**src/rtl/digit_counter_bank.sv**
```systemverilog
// digit_counter_bank
// Multi-digit up/down counter with a per-digit step request, a single-cycle
// combinational carry/borrow ripple, optional saturation, a loadable
// per-digit limit register, a synchronous clear, a registered full-counter
// wrap pulse and a combinational at-limit flag.
module digit_counter_bank #(
    parameter int DIGITS = 4,
    parameter int RADIX  = 10
) (
    input  logic                  clk,
    input  logic                  reset,
    input  logic [DIGITS-1:0]     inc,
    input  logic                  up_down_sel,
    input  logic                  carry_en,
    input  logic                  limit_en,
    input  logic                  sat_en,
    input  logic                  limit_load,
    input  logic                  clear,
    output logic [4*DIGITS-1:0]   cnt_out,
    output logic [4*DIGITS-1:0]   limit_out,
    output logic                  wrap_out,
    output logic                  at_limit
);

    localparam int              W           = 4 * DIGITS;
    localparam logic [3:0]      TOP_DIGIT   = 4'(RADIX - 1);
    localparam logic [W-1:0]    LIMIT_RESET = {DIGITS{TOP_DIGIT}};

    // Unsupported radix or digit count must stop elaboration.
    if (RADIX < 2 || RADIX > 16) begin : g_radix_check
        $error("digit_counter_bank: RADIX must be in 2..16");
    end
    if (DIGITS < 1 || DIGITS > 8) begin : g_digits_check
        $error("digit_counter_bank: DIGITS must be in 1..8");
    end

    logic [W-1:0] cnt_q;
    logic [W-1:0] limit_q;
    logic         wrap_q;

    logic [W-1:0] cnt_next;
    logic         carry_top;
    logic         all_at_max;

    logic [3:0]   digit;
    logic [3:0]   digit_max;
    logic [3:0]   digit_new;
    logic         step;
    logic         carry;

    // Next count for every digit, rippling carry/borrow from digit 0 upward,
    // plus the at-limit reduction over the registered count and limit.
    always_comb begin
        cnt_next   = cnt_q;
        carry      = 1'b0;
        all_at_max = 1'b1;
        digit      = 4'd0;
        digit_max  = 4'd0;
        digit_new  = 4'd0;
        step       = 1'b0;
        for (int j = 0; j < DIGITS; j++) begin
            digit     = cnt_q[4*j +: 4];
            digit_max = limit_en ? limit_q[4*j +: 4] : TOP_DIGIT;
            step      = inc[j] | (carry_en & carry);
            carry     = 1'b0;
            digit_new = digit;
            if (step) begin
                if (!up_down_sel) begin
                    if (digit >= digit_max) begin
                        if (sat_en) begin
                            digit_new = digit_max;
                        end else begin
                            digit_new = 4'd0;
                            carry     = 1'b1;
                        end
                    end else begin
                        digit_new = digit + 4'd1;
                    end
                end else begin
                    if (digit == 4'd0) begin
                        if (!sat_en) begin
                            digit_new = digit_max;
                            carry     = 1'b1;
                        end
                    end else if (digit > digit_max) begin
                        digit_new = digit_max;
                    end else begin
                        digit_new = digit - 4'd1;
                    end
                end
            end
            cnt_next[4*j +: 4] = digit_new;
            all_at_max = all_at_max & (digit == digit_max);
        end
        carry_top = carry;
    end

    // Count, limit and wrap registers; limit capture sees the old count
    // even when clear or stepping happen in the same cycle.
    always_ff @(posedge clk or posedge reset) begin
        if (reset) begin
            cnt_q   <= '0;
            limit_q <= LIMIT_RESET;
            wrap_q  <= 1'b0;
        end else begin
            if (limit_load) begin
                limit_q <= cnt_q;
            end
            if (clear) begin
                cnt_q  <= '0;
                wrap_q <= 1'b0;
            end else begin
                cnt_q  <= cnt_next;
                wrap_q <= carry_top;
            end
        end
    end

    assign cnt_out   = cnt_q;
    assign limit_out = limit_q;
    assign wrap_out  = wrap_q;
    assign at_limit  = all_at_max;

endmodule

```
**config.mk**
```make
export PLATFORM = asap7
export DESIGN_NAME = digit_counter_bank
export DESIGN_NICKNAME = d
export VERILOG_FILES = /design/src/rtl/digit_counter_bank.sv
export SDC_FILE = /design/constraint.sdc
export NUM_CORES = 1
export LEC_CHECK = 0
export BUFFER_PORTS_ARGS = -buffer_cell BUFx2_ASAP7_75t_R
export CORE_MARGIN = 0.75
export CORE_UTILIZATION = 55
export CORNER = TC
export DETAILED_ROUTE_END_ITERATION = 10
export GPL_TIMING_DRIVEN = 1
export PLACE_DENSITY = 0.86
export SKIP_CTS_REPAIR_TIMING = 1
export SYNTH_ARGS = -nofsm -noshare
export SYNTH_HDL_FRONTEND = slang
export SYNTH_SLANG_ARGS = --single-unit
```
**constraint.sdc**
```tcl
# times in ps, capacitances in fF
create_clock -name clk -period 450 [get_ports clk]
set_input_delay 0 -clock clk [delete_from_list [all_inputs] [get_ports clk]]
set_output_delay 0 -clock clk [all_outputs]
set_load 10 [all_outputs]
```
**asap7_excerpts/config.mk**
```make
# Some lines of asap7/config.mk
# A value set with ?= is a default, which the design's own settings replace.
export DONT_USE_CELLS          = *x1p*_ASAP7* *xp*_ASAP7*
export DONT_USE_CELLS          += SDF* ICG*
export PLACE_DENSITY ?= 0.60
export MIN_ROUTING_LAYER       ?= M2
export MIN_CLK_ROUTING_LAYER   ?= M4
export MAX_ROUTING_LAYER       ?= M7
```
**asap7_excerpts/tech.lef**
```lef
# Some lines of asap7/lef/asap7_tech_1x_201209.lef
LAYER M2
  TYPE ROUTING ;
  DIRECTION HORIZONTAL ;
  WIDTH 0.018 ;
  PITCH 0.045 0.036 ;
END M2
LAYER M3
  TYPE ROUTING ;
  DIRECTION VERTICAL ;
  PITCH 0.036 ;
  WIDTH 0.018 ;
END M3
LAYER M4
  TYPE ROUTING ;
  DIRECTION HORIZONTAL ;
  PITCH 0.048 ;
  WIDTH 0.024 ;
END M4
LAYER M5
  TYPE ROUTING ;
  DIRECTION VERTICAL ;
  PITCH 0.048 ;
  WIDTH 0.024 ;
END M5
LAYER M6
  TYPE ROUTING ;
  DIRECTION HORIZONTAL ;
  PITCH 0.064 ;
  WIDTH 0.032 ;
END M6
LAYER M7
  TYPE ROUTING ;
  DIRECTION VERTICAL ;
  PITCH 0.064 ;
  WIDTH 0.032 ;
  TYPE ROUTING ;
  DIRECTION VERTICAL ;
END M7
# Some lines of asap7/lef/asap7sc7p5t_28_R_1x_220121a.lef
SITE asap7sc7p5t
  CLASS CORE ;
  SIZE 0.054 BY 0.270 ;
END asap7sc7p5t
```
**asap7_excerpts/setRC.tcl**
```tcl
# Some lines of asap7/setRC.tcl
# Resistance in kohm and capacitance in fF, per um of wire. Final timing uses extracted values instead.
set_layer_rc -layer M2 -resistance 4.62311E-02 -capacitance 1.84542E-01
set_layer_rc -layer M3 -resistance 3.63251E-02 -capacitance 1.53955E-01
set_layer_rc -layer M4 -resistance 2.03083E-02 -capacitance 1.89434E-01
set_layer_rc -layer M5 -resistance 1.93005E-02 -capacitance 1.71593E-01
set_layer_rc -layer M6 -resistance 1.18619E-02 -capacitance 1.76146E-01
set_layer_rc -layer M7 -resistance 1.25311E-02 -capacitance 1.47030E-01
set_wire_rc -signal -resistance 3.23151E-02 -capacitance 1.73323E-01
set_wire_rc -clock -resistance 5.13971E-02 -capacitance 1.44549E-01
```
**asap7_excerpts/cells.lib**
```liberty
/* Parts of the Liberty data used for synthesis and timing (excerpt, values as in the source).
   Cells: for some kinds of gate, the type with the most total area after synthesis of run 1. It
   also covers part of the worst setup path after layout of run 1. Delay tables are given for some
   arcs of that path. The other tables are samples, cut to their first index points. All files have
   the units and conditions of the first. Everything else is left out. */
/* asap7/lib/NLDM/asap7sc7p5t_OA_RVT_TT_nldm_211120.lib.gz */
library (asap7sc7p5t_OA_RVT_TT_nldm_211120) {
  delay_model : table_lookup;
  capacitive_load_unit (1,ff);
  leakage_power_unit : "1pW";
  time_unit : "1ps";
  voltage_unit : "1V";
  nom_temperature : 25;
  nom_voltage : 0.7;
  operating_conditions (PVT_0P7V_25C) {
    process : 1;
    temperature : 25;
    voltage : 0.7;
  }
  lu_table_template (delay_template_7x7_x1) {
    variable_1 : input_net_transition;
    variable_2 : total_output_net_capacitance;
  }
  cell (OA21x2_ASAP7_75t_R) {
    area : 0.10206;
    leakage_power () {
      value : 177.822;
    }
    pin (Y) {
      direction : output;
      function : "(A1 * B) + (A2 * B)";
    }
    pin (A1) {
      direction : input;
      capacitance : 0.554684;
      rise_capacitance : 0.547145;
      fall_capacitance : 0.554684;
    }
    pin (A2) {
      direction : input;
      capacitance : 0.584891;
      rise_capacitance : 0.583924;
      fall_capacitance : 0.584891;
    }
    pin (B) {
      direction : input;
      capacitance : 0.572654;
      rise_capacitance : 0.572654;
      fall_capacitance : 0.565111;
    }
  }
  cell (OAI21x1_ASAP7_75t_R) {
    area : 0.11664;
    pin (Y) {
      direction : output;
      function : "(!A1 * !A2) + (!B)";
      timing () {
        related_pin : "A1";
        timing_sense : negative_unate;
        timing_type : combinational;
        cell_rise (delay_template_7x7_x1) {
          index_1 ("5, 10, 20, 40, 80, 160, 320");
          index_2 ("0.72, 1.44, 2.88, 5.76, 11.52, 23.04, 46.08");
          values ( \
            "10.3316, 13.1814, 18.8372, 30.0249, 52.3277, 96.8692, 185.869", \
            "11.8486, 14.727, 20.4185, 31.5702, 53.9106, 98.4307, 187.404", \
            "14.9952, 18.023, 23.7343, 34.8714, 57.1136, 101.681, 190.586", \
            "19.4931, 23.4895, 30.292, 41.7025, 63.7443, 108.134, 197.146", \
            "25.6414, 30.8957, 39.9554, 54.438, 77.4349, 121.961, 210.727", \
            "34.0132, 41.0289, 53.0984, 72.1754, 102.44, 149.52, 238.686", \
            "46.4748, 55.475, 71.1027, 96.6761, 136.315, 198.535, 293.891" \
          );
        }
      }
    }
    pin (A1) {
      direction : input;
      capacitance : 1.1124;
      rise_capacitance : 1.1124;
      fall_capacitance : 1.09705;
    }
    pin (A2) {
      direction : input;
      capacitance : 0.952497;
      rise_capacitance : 0.952497;
      fall_capacitance : 0.952422;
    }
    pin (B) {
      direction : input;
      capacitance : 1.25069;
      rise_capacitance : 1.24855;
      fall_capacitance : 1.25069;
    }
  }
}
/* asap7/lib/NLDM/asap7sc7p5t_SEQ_RVT_TT_nldm_220123.lib */
library (asap7sc7p5t_SEQ_RVT_TT_nldm_220123) {
  power_lut_template (passive_power_template_7x1) {
    variable_1 : input_transition_time;
  }
  cell (DFFASRHQNx1_ASAP7_75t_R) {
    area : 0.37908;
    leakage_power () {
      value : 288.555;
    }
    pin (QN) {
      direction : output;
      function : "IQN";
    }
    pin (CLK) {
      direction : input;
      capacitance : 0.462899;
      rise_capacitance : 0.462899;
      fall_capacitance : 0.461096;
      internal_power () {
        when : "(!D * !RESETN * !SETN * !QN)";
        rise_power (passive_power_template_7x1) {
          index_1 ("5, 10, 20");
          values ( \
            "0.267014, 0.264108, 0.259228" \
          );
        }
      }
    }
    pin (D) {
      direction : input;
      capacitance : 0.561679;
      rise_capacitance : 0.561679;
      fall_capacitance : 0.558755;
    }
    pin (RESETN) {
      direction : input;
      capacitance : 0.73979;
      rise_capacitance : 0.73979;
      fall_capacitance : 0.737324;
    }
    pin (SETN) {
      direction : input;
      capacitance : 1.07945;
      rise_capacitance : 1.07724;
      fall_capacitance : 1.07945;
    }
    ff (IQN,IQNN) {
      clear : "!SETN";
      clocked_on : "CLK";
      next_state : "!D";
      preset : "!RESETN";
    }
  }
}
/* asap7/lib/NLDM/asap7sc7p5t_SIMPLE_RVT_TT_nldm_211120.lib.gz */
library (asap7sc7p5t_SIMPLE_RVT_TT_nldm_211120) {
  lu_table_template (delay_template_7x7_x1) {
    variable_1 : input_net_transition;
    variable_2 : total_output_net_capacitance;
  }
  cell (AND3x1_ASAP7_75t_R) {
    area : 0.08748;
    pin (Y) {
      direction : output;
      function : "(A * B * C)";
      timing () {
        related_pin : "B";
        timing_sense : positive_unate;
        timing_type : combinational;
        cell_fall (delay_template_7x7_x1) {
          index_1 ("5, 10, 20, 40, 80, 160, 320");
          index_2 ("0.72, 1.44, 2.88, 5.76, 11.52, 23.04, 46.08");
          values ( \
            "14.5214, 17.1845, 22.0656, 31.499, 50.2182, 87.5521, 162.173", \
            "16.3601, 19.0343, 23.9222, 33.3599, 52.0742, 89.4104, 164.031", \
            "19.7583, 22.4385, 27.3335, 36.799, 55.5242, 92.8715, 167.486", \
            "24.8667, 27.6454, 32.6509, 42.161, 60.903, 98.2612, 172.872", \
            "31.8246, 34.7575, 39.8673, 49.4251, 68.2475, 105.633, 180.242", \
            "41.0039, 44.2734, 49.5903, 59.1919, 78.0458, 115.436, 190.123", \
            "53.179, 56.8929, 62.663, 72.5318, 91.3252, 128.557, 203.362" \
          );
        }
      }
    }
    pin (A) {
      direction : input;
      capacitance : 0.589755;
      rise_capacitance : 0.589102;
      fall_capacitance : 0.589755;
    }
    pin (B) {
      direction : input;
      capacitance : 0.553015;
      rise_capacitance : 0.553015;
      fall_capacitance : 0.541101;
    }
    pin (C) {
      direction : input;
      capacitance : 0.55229;
      rise_capacitance : 0.55229;
      fall_capacitance : 0.539277;
    }
  }
  cell (NAND2x1_ASAP7_75t_R) {
    area : 0.08748;
    leakage_power () {
      value : 91.2355;
    }
    pin (Y) {
      direction : output;
      function : "(!A) + (!B)";
    }
    pin (A) {
      direction : input;
      capacitance : 0.990183;
      rise_capacitance : 0.990183;
      fall_capacitance : 0.953971;
    }
    pin (B) {
      direction : input;
      capacitance : 0.990331;
      rise_capacitance : 0.988843;
      fall_capacitance : 0.990331;
    }
  }
  cell (XNOR2x2_ASAP7_75t_R) {
    area : 0.16038;
    leakage_power () {
      value : 236.537;
    }
    pin (Y) {
      direction : output;
      function : "(A * B) + (!A * !B)";
    }
    pin (A) {
      direction : input;
      capacitance : 0.972655;
      rise_capacitance : 0.968393;
      fall_capacitance : 0.972655;
    }
    pin (B) {
      direction : input;
      capacitance : 0.940348;
      rise_capacitance : 0.940348;
      fall_capacitance : 0.83577;
    }
  }
}
```
---- The excerpt's cells in the synthesized netlist of run 1 ----
instances and area
  cell              number  area (µm²)
  DFFASRHQNx1       33      12.510
  NAND2x1           45      3.937
  OA21x2            28      2.858
  XNOR2x2           14      2.245
  AND3x1            22      1.925
  OAI21x1           10      1.166
  other types (37)  257     25.763
  all cells         409     50.403

---- Slew, load and delay along the final worst setup path of run 1 ----
Loads are pin plus wire capacitance. Wire resistance can move a delay away from a plain table lookup.
start of the path
  path type ............................... register to register
  launch clock arrival .................... 51.7 ps
arc by arc
  cell         timing arc  edge in and out  wire delay to the input (ps)  input slew (ps)  load (fF)  arc delay (ps)
  DFFASRHQNx1  CLK->QN     rise->fall       0.0                           33.5             7.97       97.2
  AND2x4       A->Y        fall->fall       1.3                           74.3             1.48       37.9
  AND2x2       A->Y        fall->fall       0.1                           9.9              1.40       21.5
  OR4x1        B->Y        fall->fall       0.1                           10.0             1.95       41.7
  AO32x1       A2->Y       fall->fall       0.1                           24.1             6.70       54.8
  OA21x2       A1->Y       fall->fall       0.8                           53.3             1.95       35.7
  AND3x1       B->Y        fall->fall       0.1                           14.1             0.69       17.6
  OR4x1        C->Y        fall->fall       0.1                           9.4              1.23       39.8
  OAI21x1      A1->Y       fall->rise       0.1                           17.9             0.63       13.9
end of the path
  arrival ................................. 414.6 ps
  data required time ...................... 482.8 ps
  setup slack ............................. 68.2 ps

==> flow_metrics.tcl, run 1 <==
set metrics [dict create \
    antenna_cells 0 \
    crit_path_top_delay_cell "DFFASRHQNx1" \
    period_needed_ps 381.8 \
    wl_m3_um 564 \
    area_delta_synth_final_pct 11.83 \
    drtIter0Drc 172 \
    drv_cap 0 \
    synth_xor_area_share_pct 5.756 \
    yosys.area_share.simple_pct 31.99 \
    synthAdderAreaFrac_pct 0 \
    cts_root_buffer "BUFx2" \
    layout-drive-gt1-share_pct 35.64 \
    rsz0062_at_grt "no" \
    grt-ovfl-total 0 \
    max_freq_mhz 2619 \
    m4WireLength_um 127 \
    cp_max_fo 9 \
    finalSetupTns_ps 0 \
    placed_area_um2 55.01 \
    synth_compound_area_share_pct 28.06 \
    grt.total_usage_pct 11.14 \
    min_period_over_period_pct 84.84 \
    ir_drop_mv 2.297 \
    cpLargestDelayFamily "simple AND/OR/NAND/NOR gates" \
    power.density_nw_per_um2 8294 \
    fp-row-count 35 \
    setup_viol 0 \
    gr-usage-m2_pct 26.63 \
    yosysMostFrequentCell "NAND2x1" \
    synthTopCellsByCount "NAND2x1, INVx1, DFFASRHQNx1" \
    tightest_slew_ps 214.0 \
    async_flop_share_pct 100.0 \
    viasPerCell 7.514 \
    final_area_um2 56.37 \
    hold_viol_final 0 \
    fin_nets 488 \
    hpwl_um 817.5 \
    htreeDepth 2 \
    yosys-top-cells-area "DFFASRHQNx1, NAND2x1, OA21x2" \
    gp_congestion 0.6220 \
    synthCells 409 \
    synth_seq_cells 33 \
    seq_area_frac_synth_pct 24.82 \
    grt_use_m4_pct 2.301 \
    grt_max_degree 33 \
    slew_headroom_pct 33.11 \
    maxSlewViolCount 0 \
    netlist_area_um2 50.40 \
    vias 4110 \
    reg2reg_depth 8 \
    max_stage_delay_ps 97 \
    dp_worst_setup_slack_ps 76.60 \
    worstHoldPathCells 4 \
    drt_drc_violations_left 0 \
    leakagePower_uw 0.03912 \
    final_antenna_net_count 0 \
    cp-end-kind "flip-flop" \
    clock-sinks 33 \
    cts_tree "done" \
    clkLatencyLatePin_ps 53 \
    die_x_um 11.07 \
    clk_path_buf_depth 2 \
    crit_chain "AND2x4 > AND2x2 > OR4x1 > AO32x1 > OA21x2 > AND3x1 > OR4x1 > OAI21x1" \
    die_h_um 11.07 \
    io_pins 46 \
    crit_top_cell "OR4x1" \
    arrival_ps 415 \
    grt_pass1_wl_um 1797 \
    synth_cell_types 43 \
    run_status "completed" \
    path_buf_inv 0 \
    grt_use_m3_pct 22.95 \
    wl_m2_um 379 \
    nFillCells 497 \
    grt_pass1_vias 3843 \
    drt-total-wl_um 1100 \
    io_buffer_count 45 \
    synthFlopType "DFFASRHQNx1" \
    crit_required_ps 483 \
    cts_buffers 5 \
    wl_per_cell_um 2.011 \
    core_um2 90.32 \
    grt.busiest_layer "M2" \
    path_depth 8 \
    initial_utilization_pct 55.80 \
    finClkSkew_ps 6.189 \
    die_area_um2 122.6 \
    synth_top_area_share_pct 24.82 \
    critical_path_class "flip-flop to flip-flop" \
    synth_comb_area_leader "simple AND/OR/NAND/NOR gates" \
    syn-mean-instance-area_um2 0.1232 \
    clkTransAtPathRegs_ps 35 \
    synth_top_cell_by_area "DFFASRHQNx1" \
    drtPass1Iterations 4 \
    setup_ws_ps 68.24 \
    hold_path.class "input pin to flip-flop" \
    critPathLaunchType "flip-flop" \
    yosysWarningCount 1 \
]
-- power breakdown --
part           internal (µW)  switching (µW)  leakage [µW]
Clock                   35.4            31.1       0.00113
Sequential              82.8            25.2       0.00537
Combinational            123             170        0.0326
-- through the flow --
| step | power [µW] | hold slack, ps | instances | utilization [%] |
|---|---|---|---|---|
| 2_1_floorplan | 370.9 | 10.33 | 441 | - |
| 3_3_place_gp | 396.8 | 33.28 | 533 | 60.90 |
| 3_5_place_dp | 399.7 | 34.01 | 533 | 60.90 |
| 4_1_cts | 465.2 | -29.59 | 541 | 61.92 |
| 5_1_grt | 483.3 | 0.2955 | 547 | 62.41 |
| 6_report | 467.5 | 1.443 | 547 | 62.41 |
-- flip-flops by register name, indices dropped and copies added (netlist names) --
register and flops:
wrap_out 1, cnt_out 16, limit_out 16
-- metal layers --
metal  up-vias  share of wire, %
M3         299                51
M4          39                12
M2        2224                34
M7           -                 0
M1        1548                 -
M5           0               2.5
M6           0                 0
-- path summary, 6_finish.rpt --
path | from | end | slack [ps]
worst max-delay path | cnt_out[12] | cnt_out[13] | 68
worst min-delay path | clear | cnt_out[9] | 1
worst max register to register | cnt_out[12] | cnt_out[13] | 68
worst min register to register | limit_out[14] | limit_out[14] | 73
max in group asynchronous | reset | cnt_out[8] | 337
min in group asynchronous | reset | limit_out[14] | 12
-- placed cells by master, fill, tap and decap left out, types with 3 or more instances in the layout --
cell type    count
NAND2x1         45
AND3x1          22
OA21x2          28
OA211x2          5
AOI21x1          8
OR2x2            9
OR4x1            7
BUFx2           56
AO21x2           3
AND5x1           3
DFFASRHQNx1     33
AO32x1          12
XOR2x2           3
AO31x2           3
INVx1           36
BUFx3            7
AO33x2           3
OR3x1           19
TIEHIx1         33
NOR2x1          17
AO21x1          23
OAI21x1         10
AND2x2          18
AND4x1          17
NAND3x1          6
XNOR2x2         14
AO22x1           4
AO221x1          6
INVx2            4
AO211x2          4
-- cell type report --
| cell class | count | area, µm² | share of cell area (%) |
|---|---|---|---|
| sequential | 33 | 12.51 | 22.19 |
| tie | 33 | 1.443 | 2.561 |
| timing repair buffer | 59 | 4.476 | 7.941 |
| clock buffer | 8 | 0.9185 | 1.630 |
| inverter | 40 | 1.808 | 3.207 |
| multi-input combinational | 304 | 33.17 | 58.85 |
| tap | 70 | 2.041 | 3.621 |
-- worst reg2reg max path: stages, from the launching register on --
cell and delay [ps]:
DFFASRHQNx1 97, AND2x4 39, AND2x2 22, OR4x1 42, AO32x1 55, OA21x2 37
AND3x1 18, OR4x1 40, OAI21x1 14
-- cell families (layout without fill, tap and decap cells) --
kind of cell    count (synthesis)  count (layout)
simple gates                  169             169
compound gates                117             117
buf+inv                        71             107
flops                          33              33
xor+xnor                       18              18
other cells                     1              33
Note: power is estimated with default switching activity, not from simulation.
==> run 2, diff against run 1 <==
Clock period 450 ps to 370 ps, I/O delays scaled along.
==> flow_metrics.tcl, run 2 (synthesis gave the netlist of run 1 again) <==
set metrics [dict create \
    hpwl_um 871.6 \
    power.density_nw_per_um2 9814 \
    finalSetupTns_ps 0 \
    initial_utilization_pct 55.80 \
    dp_worst_setup_slack_ps 13.86 \
    die_area_um2 122.6 \
    wl_m3_um 560 \
    crit_required_ps 411 \
    power_switching_uw 277.1 \
    run_status "completed" \
    vias 4187 \
    io_buffer_count 45 \
    slew_headroom_pct 25.26 \
    regArea_um2 12.51 \
    hold_path.class "input pin to async pin" \
    final_area_um2 57.15 \
    cts_tree "done" \
    combPwrFrac_pct 67.3 \
    leakagePower_uw 0.04060 \
    final_antenna_net_count 0 \
    internal-power_uw 283.7 \
    critical_path_class "flip-flop to flip-flop" \
    clkTransAtPathRegs_ps 31 \
    maxSlewViolCount 0 \
    total_power_uw 560.9 \
    setup_viol 0 \
    final_cell_mix "BUFx2, NAND2x1, INVx1, DFFASRHQNx1, TIEHIx1" \
    nFillCells 485 \
    htreeDepth 2 \
    timing.hold.ws_ps 0.2197 \
    max_freq_mhz 2754 \
    clockPowerShare_pct 10.7 \
    grt_pass1_wl_um 1797 \
    die_x_um 11.07 \
    clk_path_buf_depth 2 \
    viasPerCell 7.504 \
    m4WireLength_um 131 \
    min_period_over_period_pct 98.13 \
    setup_ws_ps 6.913 \
    multi_input_area_um2 33.17 \
    die_h_um 11.07 \
    grt.total_usage_pct 11.11 \
    hold_viol_final 0 \
    ir_drop_mv 2.517 \
    critPathLaunchType "flip-flop" \
    cts_buffers 5 \
    placed_area_um2 56.09 \
    finClkSkew_ps 4.552 \
    rsz0062_at_grt "no" \
    tightest_slew_ps 239.2 \
    cts_root_buffer "BUFx2" \
    arrival_ps 404 \
    period_needed_ps 363.1 \
    grt_max_degree 33 \
    drt_drc_violations_left 0 \
    core_um2 90.32 \
    wl_per_cell_um 2.013 \
    reg2reg_depth 9 \
    fin_nets 500 \
    antenna_cells 0 \
    p_sw_share_pct 49.41 \
    layout-drive-gt1-share_pct 37.50 \
    drt-total-wl_um 1123 \
    final_common_cell "BUFx2" \
    drtIter0Drc 111 \
    fp-row-count 35 \
    grt_pass1_vias 3821 \
    clock-sinks 33 \
    power_frac_seq_pct 22.0 \
    gp_congestion 0.5826 \
    clkLatencyLatePin_ps 53 \
    area_delta_synth_final_pct 13.39 \
    io_pins 46 \
    drtPass1Iterations 4 \
    grt-ovfl-total 0 \
    cp_max_fo 6 \
    cp-end-kind "flip-flop" \
    wl_m2_um 397 \
    drv_cap 0 \
]
## run 2: changes by cell type in the layout (fill, tap and decap cells not counted)
cell and delta:
BUFx8 -1, INVx1 -2, BUFx10 -1, INVx2 +2, BUFx3 +13
## run 2: final timing paths
| path | startpoint | end | slack (ps) |
|---|---|---|---|
| worst max-delay path | cnt_out[3] | cnt_out[1] | 7 |
| worst min-delay path | reset | limit_out[14] | 0.2 |
| worst max register to register | cnt_out[3] | cnt_out[1] | 7 |
| worst min register to register | limit_out[14] | limit_out[14] | 73 |
| max in group asynchronous | reset | limit_out[2] | 260 |
| min in group clk | clear | cnt_out[10] | 0.5 |
## run 2: cell type report
cell class                      count  area share [%]
Timing Repair Buffer               71           9.694
Multi-Input combinational cell    304           58.04
Sequential cell                    33           21.89
Tap cell                           70           3.571
Clock buffer                        7           1.071
Tie cell                           33           2.526
Inverter                           40           3.214
## run 2: per-layer routing
| layer | track usage [%] | share of wire [%] | vias up |
|---|---|---|---|
| M1 | - | - | 1571 |
| M2 | 26.19 | 35 | 2246 |
| M3 | 22.42 | 50 | 326 |
| M4 | 2.893 | 12 | 44 |
| M5 | 2.563 | 2.9 | 0 |
| M6 | 0 | 0 | 0 |
| M7 | 0 | 0 | - |
## run 2: critical path, stage by stage (launching register included)
cell,delay [ps]
DFFASRHQNx1,89
XOR2x2,40
OR4x1,45
AO22x2,36
NAND3x2,23
BUFx3,28
AND4x1,33
OA21x2,22
AO21x1,15
OR3x1,17
## run 2: power by group through the flow
stage	clock network, µW	registers [µW]	logic [µW]
after floorplan	0	114	338
after global placement	0	125	368
after detailed placement	0	126	372
after CTS	60.4	123	373
after global routing	63.5	125	391
final	60.2	123	378
## run 2: metrics by stage
stage	utilization, %	std cells
after floorplan	-	441
after global placement	62.10	545
after detailed placement	62.10	545
after CTS	62.78	552
after global routing	63.28	558
final	63.28	558
==> run 3, diff against run 2 <==
Settings changed: CTS_CLUSTER_DIAMETER from default to 15, PLACE_DENSITY 0.86 to 0.77.
==> flow_metrics.tcl, run 3 (synthesis gave the netlist of run 1 again) <==
set metrics [dict create \
    die_x_um 11.07 \
    hpwl_um 854.5 \
    grt.total_usage_pct 11.47 \
    maxSlewViolCount 0 \
    area_delta_synth_final_pct 15.33 \
    core_um2 90.32 \
    finClkSkew_ps 5.702 \
    gp_congestion 0.6414 \
    fin_nets 509 \
    final_common_cell "BUFx2" \
    cp_max_fo 6 \
    m4WireLength_um 130 \
    run_status "completed" \
    ir_drop_mv 2.401 \
    nFillCells 502 \
    drtIter0Drc 116 \
    drv_cap 0 \
    cts_root_buffer "BUFx2" \
    drtPass1Iterations 4 \
    grt-ovfl-total 0 \
    grt_max_degree 33 \
    io_pins 46 \
    drt-total-wl_um 1152 \
    initial_utilization_pct 55.80 \
    critPathLaunchType "flip-flop" \
    htreeDepth 2 \
    finalSetupTns_ps 0 \
    vias 4247 \
    power.density_nw_per_um2 10070 \
    hold_viol_final 0 \
    period_needed_ps 360.0 \
    max_freq_mhz 2778 \
    wl_m2_um 404 \
    final_cell_mix "BUFx2, NAND2x1, INVx1, DFFASRHQNx1, TIEHIx1" \
    cts_tree "done" \
    cts_buffers 5 \
    clk_path_buf_depth 2 \
    total_power_uw 585.2 \
    setup_viol 0 \
    wl_m3_um 591 \
    critical_path_class "flip-flop to flip-flop" \
    final_antenna_net_count 0 \
    worstReg2RegStart "limit_out[3]" \
    wl_per_cell_um 2.028 \
    arrival_ps 399 \
    grt_use_m3_pct 24.11 \
    tightest_slew_ps 149.2 \
    grt_pass1_vias 3725 \
    slew_headroom_pct 53.38 \
    grt_use_m4_pct 2.827 \
    crit_required_ps 409 \
    rsz0062_at_grt "no" \
    hold_path.class "input pin to async pin" \
    grt.busiest_layer "M2" \
    clkLatencyLatePin_ps 55 \
    antenna_cells 0 \
    crit_start "limit_out[3]" \
    viasPerCell 7.477 \
    gr-usage-m2_pct 26.35 \
    die_h_um 11.07 \
    layout-drive-gt1-share_pct 38.76 \
    clkTransAtPathRegs_ps 38 \
    io_buffer_count 45 \
    drt_drc_violations_left 0 \
    die_area_um2 122.6 \
    grt_pass1_wl_um 1832 \
    cp-end-kind "flip-flop" \
    leakagePower_uw 0.04203 \
    clock-sinks 33 \
    fp-row-count 35 \
    min_period_over_period_pct 97.29 \
]
[run 3: cell count changes in the layout (fill, tap and decap cells not counted)]
cell and delta:
BUFx10 +2, INVx4 +1, BUFx3 +5, BUFx2 +3, BUFx8 -1
[run 3: metrics by stage]
step	std cells	hold WS (ps)	instance area (µm²)	utilization (%)	worst slack (ps)
final	568	1.369	58.13	64.36	10.04
after global routing	568	1.703	58.13	64.36	0.6150
after CTS	558	-33.19	57.39	63.54	9.534
after detailed placement	550	32.36	56.53	62.58	15.61
after global placement	550	31.60	56.53	62.58	20.98
after floorplan	441	10.33	51.83	-	6.137
[run 3: worst max-delay path, cell delays in order, from the launching register on]
cell and delay [ps]:
DFFASRHQNx1 90, XOR2x2 40, OR4x1 45, AOI221x1 18, OR4x1 31, AO31x2 29, AO21x2 30, AND3x1 30
AO33x2 30
[run 3: cell type report]
type                            instances  area [µm²]  share of cell area [%]
Sequential cell                        33       12.51                   21.52
Tie cell                               33       1.443                   2.483
Tap cell                               70       2.041                   3.511
Multi-Input combinational cell        304       33.17                   57.06
Clock inverter                          1     0.08748                  0.1505
Clock buffer                            7      0.7727                   1.329
Timing Repair Buffer                   80       6.269                   10.79
Inverter                               40       1.837                   3.160
[run 3: power breakdown]
group          total, µW  switching (µW)  internal (µW)
sequential           120            19.7            100
clock               80.3            42.7           37.6
combinational        385             223            161
[run 3: layer usage]
layer,share of wire (%),vias to the layer above
M4,11,35
M3,51,314
M5,2.3,0
M2,35,2307
M7,0,-
M1,-,1591
M6,0,0
[run 3: final timing paths]
check                                     end  slack (ps)  depth (start not counted)
worst min-delay path            limit_out[14]           1                          5
min in group clk                     wrap_out           3                          4
worst min register to register  limit_out[14]          72                          2
max in group asynchronous       limit_out[11]         308                          6
worst max register to register    cnt_out[15]          10                          8
worst max-delay path              cnt_out[15]          10                          8
